`src/rtl/uart_tx_arb_pkg.sv`:
```
// Shared types and constants for the UART transmit arbiter.
// Holds the FSM encoding, byte width and an index-width helper.
package uart_tx_arb_pkg;

   localparam int BYTE_W = 8;

   typedef enum logic [1:0] {
      IDLE      = 2'd0,
      WAIT_BUSY = 2'd1,
      WAIT_DONE = 2'd2
   } state_t;

   function automatic int idx_w(input int n);
      return (n > 1) ? $clog2(n) : 1;
   endfunction

endpackage

```
`src/rtl/uart_tx_arb_if.sv`:
```
// Request and transmitter bundle shared by the arbiter and its users.
// master drives requests and tx_busy; slave is the arbiter side.
interface uart_tx_arb_if
   import uart_tx_arb_pkg::*;
#(
   parameter int N = 4
);

   logic [N-1:0]        req_valid;
   logic [N*BYTE_W-1:0] req_data;
   logic [N-1:0]        req_lock;
   logic [N-1:0]        req_ready;
   logic [BYTE_W-1:0]   tx_data;
   logic                tx_start;
   logic                tx_busy;

   modport master (
      output req_valid, req_data, req_lock, tx_busy,
      input  req_ready, tx_data, tx_start
   );

   modport slave (
      input  req_valid, req_data, req_lock, tx_busy,
      output req_ready, tx_data, tx_start
   );

endinterface

```
`src/rtl/uart_tx_arb_rr_pick.sv`:
```
// Combinational round-robin picker: first set request at or above
// ptr, wrapping to index 0. Reusable by other byte arbiters.
module uart_tx_arb_rr_pick
   import uart_tx_arb_pkg::*;
#(
   parameter int N = 4
) (
   input  logic [N-1:0]        req,
   input  logic [idx_w(N)-1:0] ptr,
   output logic [idx_w(N)-1:0] idx,
   output logic                any
);

   localparam int W = idx_w(N);

   logic [N-1:0] rot;

   // Rotate so ptr sits at bit 0, then keep the lowest set bit.
   always_comb begin
      rot = N'({req, req} >> ptr);
      idx = '0;
      any = 1'b0;
      for (int k = N - 1; k >= 0; k--) begin
         if (rot[k]) begin
            idx = W'((int'(ptr) + k) % N);
            any = 1'b1;
         end
      end
   end

endmodule

```
`src/rtl/uart_tx_arb.sv`:
```
// Shares one UART transmitter among N byte requesters with
// round-robin grants, message locking and a busy-rise timeout.
module uart_tx_arb
   import uart_tx_arb_pkg::*;
#(
   parameter int N       = 4,
   parameter int BUSY_TO = 15
) (
   input  logic                clk,
   input  logic                rst,
   uart_tx_arb_if.slave        bus,
   output logic [idx_w(N)-1:0] grant_id,
   output logic                active,
   output logic                err
);

   localparam int W  = idx_w(N);
   localparam int CW = idx_w(BUSY_TO + 1);

   state_t        state;
   state_t        state_nx;
   logic [W-1:0]  ptr;
   logic [W-1:0]  last;
   logic [W-1:0]  pick_idx;
   logic [W-1:0]  win;
   logic [CW-1:0] cnt;
   logic          pick_any;
   logic          locked;
   logic          grant;
   logic          timeout;

   uart_tx_arb_rr_pick #(.N(N)) u_pick (
      .req (bus.req_valid),
      .ptr (ptr),
      .idx (pick_idx),
      .any (pick_any)
   );

   // Winner selection; a held lock on the last winner overrides RR.
   always_comb begin
      locked  = bus.req_lock[last] & bus.req_valid[last];
      win     = locked ? last : pick_idx;
      grant   = (state == IDLE) & ~bus.tx_busy & pick_any;
      timeout = (state == WAIT_BUSY) & ~bus.tx_busy
              & (cnt == CW'(BUSY_TO - 1));
   end

   // Next-state logic for the grant / busy tracking sequence.
   always_comb begin
      state_nx = state;
      unique case (state)
         IDLE: begin
            if (grant) state_nx = WAIT_BUSY;
         end
         WAIT_BUSY: begin
            if (bus.tx_busy)  state_nx = WAIT_DONE;
            else if (timeout) state_nx = IDLE;
         end
         WAIT_DONE: begin
            if (!bus.tx_busy) state_nx = IDLE;
         end
         default: state_nx = IDLE;
      endcase
   end

   // State register.
   always_ff @(posedge clk) begin
      if (rst) state <= IDLE;
      else     state <= state_nx;
   end

   // Registered outputs, RR pointer, lock owner and timeout count.
   always_ff @(posedge clk) begin
      if (rst) begin
         ptr           <= '0;
         last          <= '0;
         grant_id      <= '0;
         cnt           <= '0;
         bus.tx_data   <= '0;
         bus.req_ready <= '0;
         bus.tx_start  <= 1'b0;
         active        <= 1'b0;
         err           <= 1'b0;
      end else begin
         bus.req_ready <= '0;
         bus.tx_start  <= 1'b0;
         err           <= timeout;
         active        <= (state_nx != IDLE);
         if (grant) begin
            bus.req_ready <= N'(1) << win;
            bus.tx_start  <= 1'b1;
            bus.tx_data   <= bus.req_data[win*BYTE_W +: BYTE_W];
            grant_id      <= win;
            last          <= win;
            ptr           <= (win == W'(N - 1)) ? '0 : win + 1'b1;
            cnt           <= '0;
         end else if (state == WAIT_BUSY && !bus.tx_busy) begin
            cnt <= cnt + CW'(1);
         end
      end
   end

endmodule

```
`src/flat_wrapper.sv`:
```
// flat-port wrapper written by rule: the top's interface ports become plain ports
module uart_tx_arb_flat import uart_tx_arb_pkg::*;
#(
   parameter int N       = 4,
   parameter int BUSY_TO = 15
)
  (clk, rst, grant_id, active, err, bus_req_valid, bus_req_data, bus_req_lock, bus_tx_busy, bus_req_ready, bus_tx_data, bus_tx_start);
  uart_tx_arb_if #(.N(N)) bus_i ();
  input  logic clk;
  input  logic rst;
  output logic [idx_w(N)-1:0] grant_id;
  output logic active;
  output logic err;
  input wire logic [$bits(bus_i.req_valid)-1:0] bus_req_valid;
  input wire logic [$bits(bus_i.req_data)-1:0] bus_req_data;
  input wire logic [$bits(bus_i.req_lock)-1:0] bus_req_lock;
  input wire logic [$bits(bus_i.tx_busy)-1:0] bus_tx_busy;
  output wire logic [$bits(bus_i.req_ready)-1:0] bus_req_ready;
  output wire logic [$bits(bus_i.tx_data)-1:0] bus_tx_data;
  output wire logic [$bits(bus_i.tx_start)-1:0] bus_tx_start;
  assign bus_i.req_valid = bus_req_valid;
  assign bus_i.req_data = bus_req_data;
  assign bus_i.req_lock = bus_req_lock;
  assign bus_i.tx_busy = bus_tx_busy;
  assign bus_req_ready = bus_i.req_ready;
  assign bus_tx_data = bus_i.tx_data;
  assign bus_tx_start = bus_i.tx_start;
  uart_tx_arb #(.N(N), .BUSY_TO(BUSY_TO)) u_core (.clk(clk), .rst(rst), .bus(bus_i), .grant_id(grant_id), .active(active), .err(err));
endmodule
```
`config.mk`:
```
export PLATFORM = ihp-sg13g2
export DESIGN_NAME = uart_tx_arb_flat
export DESIGN_NICKNAME = d
export VERILOG_FILES = /design/src/rtl/uart_tx_arb_pkg.sv /design/src/rtl/uart_tx_arb_if.sv /design/src/rtl/uart_tx_arb_rr_pick.sv /design/src/rtl/uart_tx_arb.sv /design/src/flat_wrapper.sv
export SDC_FILE = /design/constraint.sdc
export NUM_CORES = 1
export LEC_CHECK = 0
export ABC_AREA = 1
export BUFFER_PORTS_ARGS = -buffer_cell sg13g2_buf_2
export CAP_MARGIN = 20
export CORE_MARGIN = 17
export CORE_UTILIZATION = 28
export CTS_CLUSTER_DIAMETER = 120
export CTS_CLUSTER_SIZE = 6
export DETAILED_ROUTE_END_ITERATION = 16
export GPL_ROUTABILITY_DRIVEN = 0
export PLACE_DENSITY_LB_ADDON = 0.08
export SLEW_MARGIN = 20
export SYNTH_ARGS = -nofsm -noshare
export SYNTH_HDL_FRONTEND = slang
export SYNTH_HIERARCHICAL = 1
export SYNTH_SLANG_ARGS = --single-unit
export TNS_END_PERCENT = 20
```
`constraint.sdc`:
```
create_clock -name clk -period 3.8 [get_ports clk]
set_input_delay 0 -clock clk [delete_from_list [all_inputs] [get_ports clk]]
set_output_delay 0 -clock clk [all_outputs]
set_load 0.02 [all_outputs]
```
## Word-level counts from Yosys, hierarchy flattened

Cells that the tools add are included.
Widths: inputs -> output; s select.

- Input bits: 43
- RAM bits: 0
- Output and inout port bits: 17
- Memories: 0
- Memory bits (read-only): 0
- Flip-flop bits (word level): 25
- Latch bits: 0

- Add/sub/neg operators: 5
- Shift-type cells: 3
- Divide/modulo/power cells: 0
- Reduce and logical (&&, ||, !) cells: 6
- $mul: 0
- Bitwise operators: 7
- Mux-type cells: 20
- Order comparisons: 1
- Equal/unequal tests: 4

Operators with widths:

| operator | count |
|---|---|
| $shiftx 32x6->8 | 1 |
| $mux 2 | 10 |
| $shr 8x2->4 | 1 |
| $mux 1 | 7 |
| $pmux 2 s3 | 1 |
| $and 1x1->1 | 5 |
| $add 2x1->2 const B | 2 |
| $add 2x2->2 const B | 2 |
| $add 4x1->4 const B | 1 |
| $bmux 1 s2 | 2 |
| $eq 2x2->1 const B | 2 |
| $eq 4x4->1 const B | 1 |
| $reduce_or 2->1 | 2 |
| $shl 1x2->4 const A | 1 |
| $lt 2x3->1 const B | 1 |
| $eq 2x1->1 const B | 1 |
| $logic_not 2->1 | 1 |
| $not 1->1 | 2 |
| $reduce_bool 2->1 | 1 |
| $logic_and 1x1->1 | 1 |
| $logic_not 1->1 | 1 |

## Logic depth before layout (Yosys ltp)

Gate-level depths: netlist of the first run.

- Word-level depth: 9
- Depth in mapped cells: 16
- Mapped depth without buffers: 16

## Cells and area by module

The synthesis of the first run kept the hierarchy.

Modules (own cells, without submodules):

| module | sequential area each (µm²) | cells an instance | area an instance (µm²) | times used |
|---|---|---|---|---|
| uart_tx_arb | 1,224.7 | 195 | 2,560.1 | 1 |
| uart_tx_arb_rr_pick | 0.0 | 43 | 359.3 | 1 |

## Worst setup path before layout of the first run

No wires, ideal clock.

- Kind: reg-to-reg
- From: reg u_core.ptr[0]
- To: reg u_core/bus.tx_data[4] (netlist name)
- Cell stages (with the launch flop): 16
- Path buffers: 1
- Data arrival time: 1.167 ns
- Slack: 2.510 ns
- Cell sequence: dfrbpq_1 inv_4 nand2_1 nand3_1 nand2_2 nand2_1 a21oi_1 nor2_1 nand2b_1 nand2_2 buf_4 nand2_1 o21ai_1 nand2_1 nor2b_1 nor2_1

- Word-level cells in the longest chain between the ends: 7
- Elaborated cells on any way between the ends: 15

Ends and longest elaborated chain:

| what | line | source |
|---|---|---|
| from (decl) | uart_tx_arb.sv:22 | `logic [W-1:0] ptr;` |
| from (signal assigned) | uart_tx_arb.sv:95 | `ptr <= (win == W'(N - 1)) ? '0 : win + 1'b1;` |
| $add 2x2->2 / $shr 8x2->4 (equally long branches) | uart_tx_arb_rr_pick.sv:25, uart_tx_arb_rr_pick.sv:20 |  |
| $mux 2 (3 in series) | uart_tx_arb_rr_pick.sv:24 | `if (rot[k]) begin` |
| $mux 2 (*) | uart_tx_arb_rr_pick.sv:24 |  |
| named net u_core.pick_idx[1] | uart_tx_arb.sv:24 | `logic [W-1:0] pick_idx;` |
| $mux 2 (*) | uart_tx_arb.sv:42 | `win = locked ? last : pick_idx;` |
| $shiftx 32x6->8 (*) | uart_tx_arb.sv:92 | `bus.tx_data <= bus.req_data[win*BYTE_W +: BYTE_W];` |

Mark *: on every way through the listed nets, which the timed path passes. The rest lies on a longest branch.
A chain may end at the register's enable or synchronous reset.

## Final worst setup path of the first run

- From: reg u_core.ptr[0]
- To: reg u_core/bus.tx_data[3] (netlist name)

- Word-level cells in the longest chain between the ends: 7
- Elaborated cells on any way between the ends: 15

Ends and longest elaborated chain:

| what | line |
|---|---|
| $add 2x2->2 / $shr 8x2->4 (equally long branches) | uart_tx_arb_rr_pick.sv:25, uart_tx_arb_rr_pick.sv:20 |
| $mux 2 (3 in series) | uart_tx_arb_rr_pick.sv:24 |
| $mux 2 (*) | uart_tx_arb_rr_pick.sv:24 |
| named net u_core.pick_idx[1] | uart_tx_arb.sv:24 |
| $mux 2 (*) | uart_tx_arb.sv:42 |
| $shiftx 32x6->8 (*) | uart_tx_arb.sv:92 |

Marked as above.

==> results of run 1 <==
## kinds of logic after synthesis
kind of cell	after synthesis	synth area share
AOI/OAI and AO/OA	24	0.0746
buffers and inverters	35	0.0802
DFF	25	0.420
other	1	0.00249
and+or+nand+nor	153	0.423
## layer usage
layer	share of wire	track usage
Metal5	0	0
Metal4	0.0078	0
Metal3	0.47	0.0845
Metal2	0.52	0.121
## state kept, by name (all words and copies together), names as in the netlist
name / flops
u_core/bus.tx_data: 8
u_core/active: 1
u_core/last: 2
u_core/ptr: 2
u_core/bus.tx_start: 1
u_core/bus.req_ready: 4
u_core/cnt: 4
u_core/err: 1
u_core/state: 2
## worst reg2reg max path, stage by stage, from the launching register on
cell and delay [ns]:
dfrbpq_1 0.21, buf_1 0.18, inv_4 0.06, nand2_1 0.05, nand3_1 0.09, nand2_2 0.07, nand2_1 0.05, a21oi_1 0.07
nor2_1 0.04, nand2b_1 0.10, nand2_2 0.06, buf_1 0.14, buf_1 0.15, buf_1 0.16, buf_1 0.16, nand2_1 0.07
o21ai_1 0.05, nand2_1 0.06, nand2_1 0.04, nor2b_1 0.03, nor2_1 0.04
## Yosys cell counts (all sizes together)
master  instances  area (sq um)
a21oi           5          45.4
and2            1          9.07
buf             5          59.9
dfrbpq         25          1220
inv            30           174
nand2          89           693
nand2b          3          27.2
nand3          11          99.8
nand3b          2          25.4
nand4           2          21.8
nor2           31           232
nor2b           9          81.6
nor3            5          45.4
o21ai          19           172
tiehi           1          7.26
## path summary, 6_finish.rpt
check	end	startpoint	slack [ns]	cells after the start
worst min register to register	u_core/cnt[0]	u_core/cnt[0]	0.32	2
worst max register to register	u_core/bus.tx_data[3]	u_core/ptr[0]	1.81	20
worst min-delay path	u_core/err	bus_tx_busy	0.07	4
worst max-delay path	u_core/bus.tx_data[3]	u_core/ptr[0]	1.81	20
## area by class of cell
type	instances	share of cell area
clock inverters	3	0.00437
repair buffers	69	0.165
clock buffers	5	0.0194
multi-input cells	177	0.389
flip-flops and latches	25	0.328
inverters	30	0.0466
tie cells	25	0.0485
## power by group through the flow
stage          Sequential (mW)  Combinational, mW  Clock, mW
2_1_floorplan            0.438              0.167          0
3_3_place_gp             0.424              0.253          0
3_5_place_dp             0.424              0.253          0
4_1_cts                  0.418              0.255      0.122
5_1_grt                  0.421              0.290      0.130
6_report                 0.418              0.250      0.115
## per-stage QoR
stage / utilization / std cells / hold WS (ns)
global placement: 0.363 / 325 / 0.168
finish: 0.374 / 334 / 0.0692
detailed placement: 0.363 / 325 / 0.168
global route: 0.374 / 334 / 0.0716
CTS: 0.374 / 334 / 0.0563
floorplan: - / 262 / 0.0587
==> results.ini, run 1 <==
[placed_design]
hpwlAfterDp_microns = 5350
portBuffers = 59
place_area_sq_um = 3630
dp_slack_ns = 1.83

[setup_path]
end_kind = register
arrival_ns = 2.07
slowest_delay_ns = 0.21
crit_slowest_cell = dfrbpq_1
worst_ep_required_time_ns = 3.88
worstSetupStartpointType = register
worstPathCellList = buf_1, inv_4, nand2_1, nand3_1, nand2_2, nand2_1, a21oi_1, nor2_1, nand2b_1, nand2_2, buf_1, buf_1, buf_1, buf_1, nand2_1, o21ai_1, nand2_1, nand2_1, nor2b_1, nor2_1
critPathBufInv = 6
cpLargestDelayFamily = buffers and inverters
path_class = register to register
crit_fanout = 7

[floorplanning]
io_pins = 60
initial_utilization = 0.292
rows = 26
die-area_sq_um = 18500
die_h_microns = 136
dieWidth_microns = 136
tap_cells = 0
coreArea_sq_um = 10000

[cells_and_area]
num-fill-cells = 723
multi_input_comb_area_sq_um = 1450
final_cell_mix = nand2_1, buf_2, inv_1, nor2_1
syn_to_final_growth_pct = 28.1
mostFrequentLayoutCell = nand2_1
seq_area_sq_um = 1220
final_cell_area_sq_um = 3740
drive_gt1_frac = 0.243
layout.nets = 376
antenna_cells = 0

[cts]
clock-sinks = 25
holdBufCountCts = 1
cts.reportedPaths.clkPinSlew_ns = 0.05
cts_buffers = 5
clock_latency_ns = 0.20
cts-root-buf = buf_4
cts_resized = 0
clk_path_buf_depth = 2
htree_levels = 2
cts_post_setup_buffers_inserted = 0
cts_tree = done

[power_and_ir_drop]
powerDensity_nw_per_um2 = 209
p_leak_nw = 393
total_power_mw = 0.783
p_switching_mw = 0.232
combPwrFrac = 0.319
clockPowerShare = 0.147
vdd_drop_max_v = 0.00278
p_int_mw = 0.551
power_frac_seq = 0.533
swShare = 0.296

[timing]
drv_fanout = 0
finalMaxSlewViolations = 0
timing.final.crit_share = 0.525
rsz0062_at_grt = no
finalHoldViolCount = 0
worst_slack_ns = 1.81
fmax_ghz = 0.502
setup_viol = 0
tns_ns = 0
worstMarginPinSlew_ns = 0.203
period_minus_slack_ns = 1.99
slew-limit-headroom = 0.919
skew_ns = 0.00663

[detailed_routing]
drc = 0
wl_per_cell_microns = 19.2
dr.first_iter.drc_count = 46
drt-vias-per-instance = 4.75
dr_wl_metal4_microns = 50
vias = 1586
firstDrtPassIters = 4
ant_nets = 0
drt-total-wl_microns = 6430
dr_wl_metal3_microns = 3040
drt-metal2-wl_microns = 3340

[global_routing]
grt_pass1_vias = 1690
grt_pass1_wl_microns = 10200
grt_max_degree = 9
grt_antenna_before_repair = 0
grtUsageTotal = 0.0505
globalRouteOverflowTotal = 0

[synthesis]
synth.yosys.seq_area_share = 0.420
yosys_warnings = 5
syn-cell-area_sq_um = 2920
ys_types = 20
avgSynthCellArea_sq_um = 12.3
synthCells = 238
synth-seq-cells = 25

[flow_run]
maxCapViolCount = 0

[min_path]
hp-class = primary input to register

[run_status]
status = complete, no violations

(Power assumes the default switching activity.)
==> run 2: changes to the inputs <==
==> constraint.sdc (replaced) <==
create_clock -name clk -period 1.9 [get_ports clk]
set_input_delay 0 -clock clk [delete_from_list [all_inputs] [get_ports clk]]
set_output_delay 0 -clock clk [all_outputs]
set_load 0.02 [all_outputs]
==> run 2 against run 1 <==
Effect of this change:
- worst setup slack lost 1.4 ns
- utilization shrank 0.072 points
- critical path depth fell by 5
- first-iteration DRC count rose by 54%
- critical path type unchanged
- largest cell class unchanged
==> results.ini, run 2 (same netlist as run 1, synthesis figures left out) <==
[setup_path]
crit_fanout = 8
reg2regPathDepth = 15
rr_startpoint = u_core/ptr[0]
path_class = register to register
arrival_ns = 1.61
end_kind = register
worst_ep_required_time_ns = 1.98
r2r-end = u_core/bus.tx_data[5]
path_common_cell = nand2_1
r2r_slack_ns = 0.36
worstSetupStartpointType = register
slowest_delay_ns = 0.28
worstPathCellList = inv_4, nand2_1, nand3_1, nand2_2, nand2_1, a21oi_1, nor2_1, nand2b_1, nand2_2, buf_1, nand2_1, o21ai_1, nand2_1, nor2b_1, nor2_1
crit_slowest_cell = dfrbpq_1

[global_routing]
grt_pass1_wl_microns = 10200
grt_antenna_before_repair = 0
grt_max_degree = 9
globalRouteOverflowTotal = 0
grtUsageTotal = 0.0509
grt_pass1_vias = 1692

[timing]
tns_ns = 0
worstMarginPinSlew_ns = 0.187
skew_ns = 0.00596
timing.final.crit_share = 0.809
finalHoldViolCount = 0
period_minus_slack_ns = 1.54
rsz0062_at_grt = no
fmax_ghz = 0.651
finalMaxSlewViolations = 0
drv_fanout = 0
slew-limit-headroom = 0.926
setup_viol = 0

[run_status]
status = complete, no violations

[floorplanning]
io_pins = 60
dieWidth_microns = 136
die_h_microns = 136
rows = 26
tap_cells = 0
coreArea_sq_um = 10000
die-area_sq_um = 18500
initial_utilization = 0.292

[detailed_routing]
drc = 0
ant_nets = 0
wl_per_cell_microns = 19.7
vias = 1585
drt-vias-per-instance = 4.76
dr.first_iter.drc_count = 71
firstDrtPassIters = 4
drt-total-wl_microns = 6570

[min_path]
min_path_cells = 4
min_to = u_core/err
holdCritStartpoint = bus_tx_busy
hp-class = primary input to register

[cells_and_area]
largest_reg_flops = 8
antenna_cells = 0
largest_registers = u_core/bus.tx_data x8, u_core/bus.req_ready x4, u_core/cnt x4
final_cell_mix = nand2_1, buf_2, inv_1, nor2_1
drive_gt1_frac = 0.243
regMostFlops = u_core/bus.tx_data
layout.nets = 375
mostFrequentLayoutCell = nand2_1
num-fill-cells = 707
syn_to_final_growth_pct = 27.8

[placed_design]
portBuffers = 59
hpwlAfterDp_microns = 5520

[cts]
cts-root-buf = buf_4
cts_post_setup_buffers_inserted = 0
cts_tree = done
clk_path_buf_depth = 2
cts_resized = 0
clock_latency_ns = 0.20
htree_levels = 2
cts_buffers = 5
cts.reportedPaths.clkPinSlew_ns = 0.05
clock-sinks = 25
holdBufCountCts = 1

[power_and_ir_drop]
vdd_drop_max_v = 0.00218
p_leak_nw = 395
total_power_mw = 1.57
powerDensity_nw_per_um2 = 422

[flow_run]
maxCapViolCount = 0

-- run 2: worst max path at each step --
stage	startpoint	endpoint	slack (ns)	cells past startpoint
floorplan	u_core/ptr[0]	u_core/bus.tx_data[4]	0.61	15
global placement	u_core/ptr[0]	u_core/bus.tx_data[4]	0.40	14
detailed placement	u_core/ptr[0]	u_core/bus.tx_data[4]	0.37	14
CTS	u_core/ptr[0]	u_core/bus.tx_data[5]	0.34	15
global route	u_core/ptr[0]	u_core/bus.tx_data[2]	0.15	13
finish	u_core/ptr[0]	u_core/bus.tx_data[5]	0.36	15
-- run 2: stage by stage --
step                setup WS, ns  hold WS [ns]  area, sq um  cells   util
finish                     0.363        0.0812         3730    333  0.373
CTS                        0.339        0.0808         3730    333  0.373
global placement           0.400         0.184         3630    324  0.363
detailed placement         0.369         0.182         3630    324  0.363
global route               0.149        0.0965         3730    333  0.373
floorplan                  0.610        0.0587         3090    262      -
-- run 2: where the power goes --
part / internal [mW] / switching (mW)
Clock: 0.102 / 0.124
Combinational: 0.194 / 0.311
Sequential: 0.805 / 0.0372
-- run 2: final cells by class --
| type | count | area [sq um] | share of cell area |
|---|---|---|---|
| Clock buffer | 5 | 72.6 | 0.0194 |
| Clock inverter | 3 | 16.3 | 0.00438 |
| Inverter | 30 | 174 | 0.0467 |
| Multi-Input combinational cell | 177 | 1450 | 0.389 |
| Sequential cell | 25 | 1220 | 0.328 |
| Tie cell | 25 | 181 | 0.0486 |
| Timing Repair Buffer | 68 | 610 | 0.163 |
-- run 2: routing by layer --
metal	wire, microns	global-route usage
Metal5	0	0
Metal2	3360	0.113
Metal4	0	0
Metal3	3210	0.0927
-- run 2: critical path: cells and delay by family (launching register included) --
family | cells | cell delay [ns]
DFF | 1 | 0.28
and+or+nand+nor | 11 | 0.75
AOI/OAI and AO/OA | 2 | 0.13
buffers and inverters | 2 | 0.24
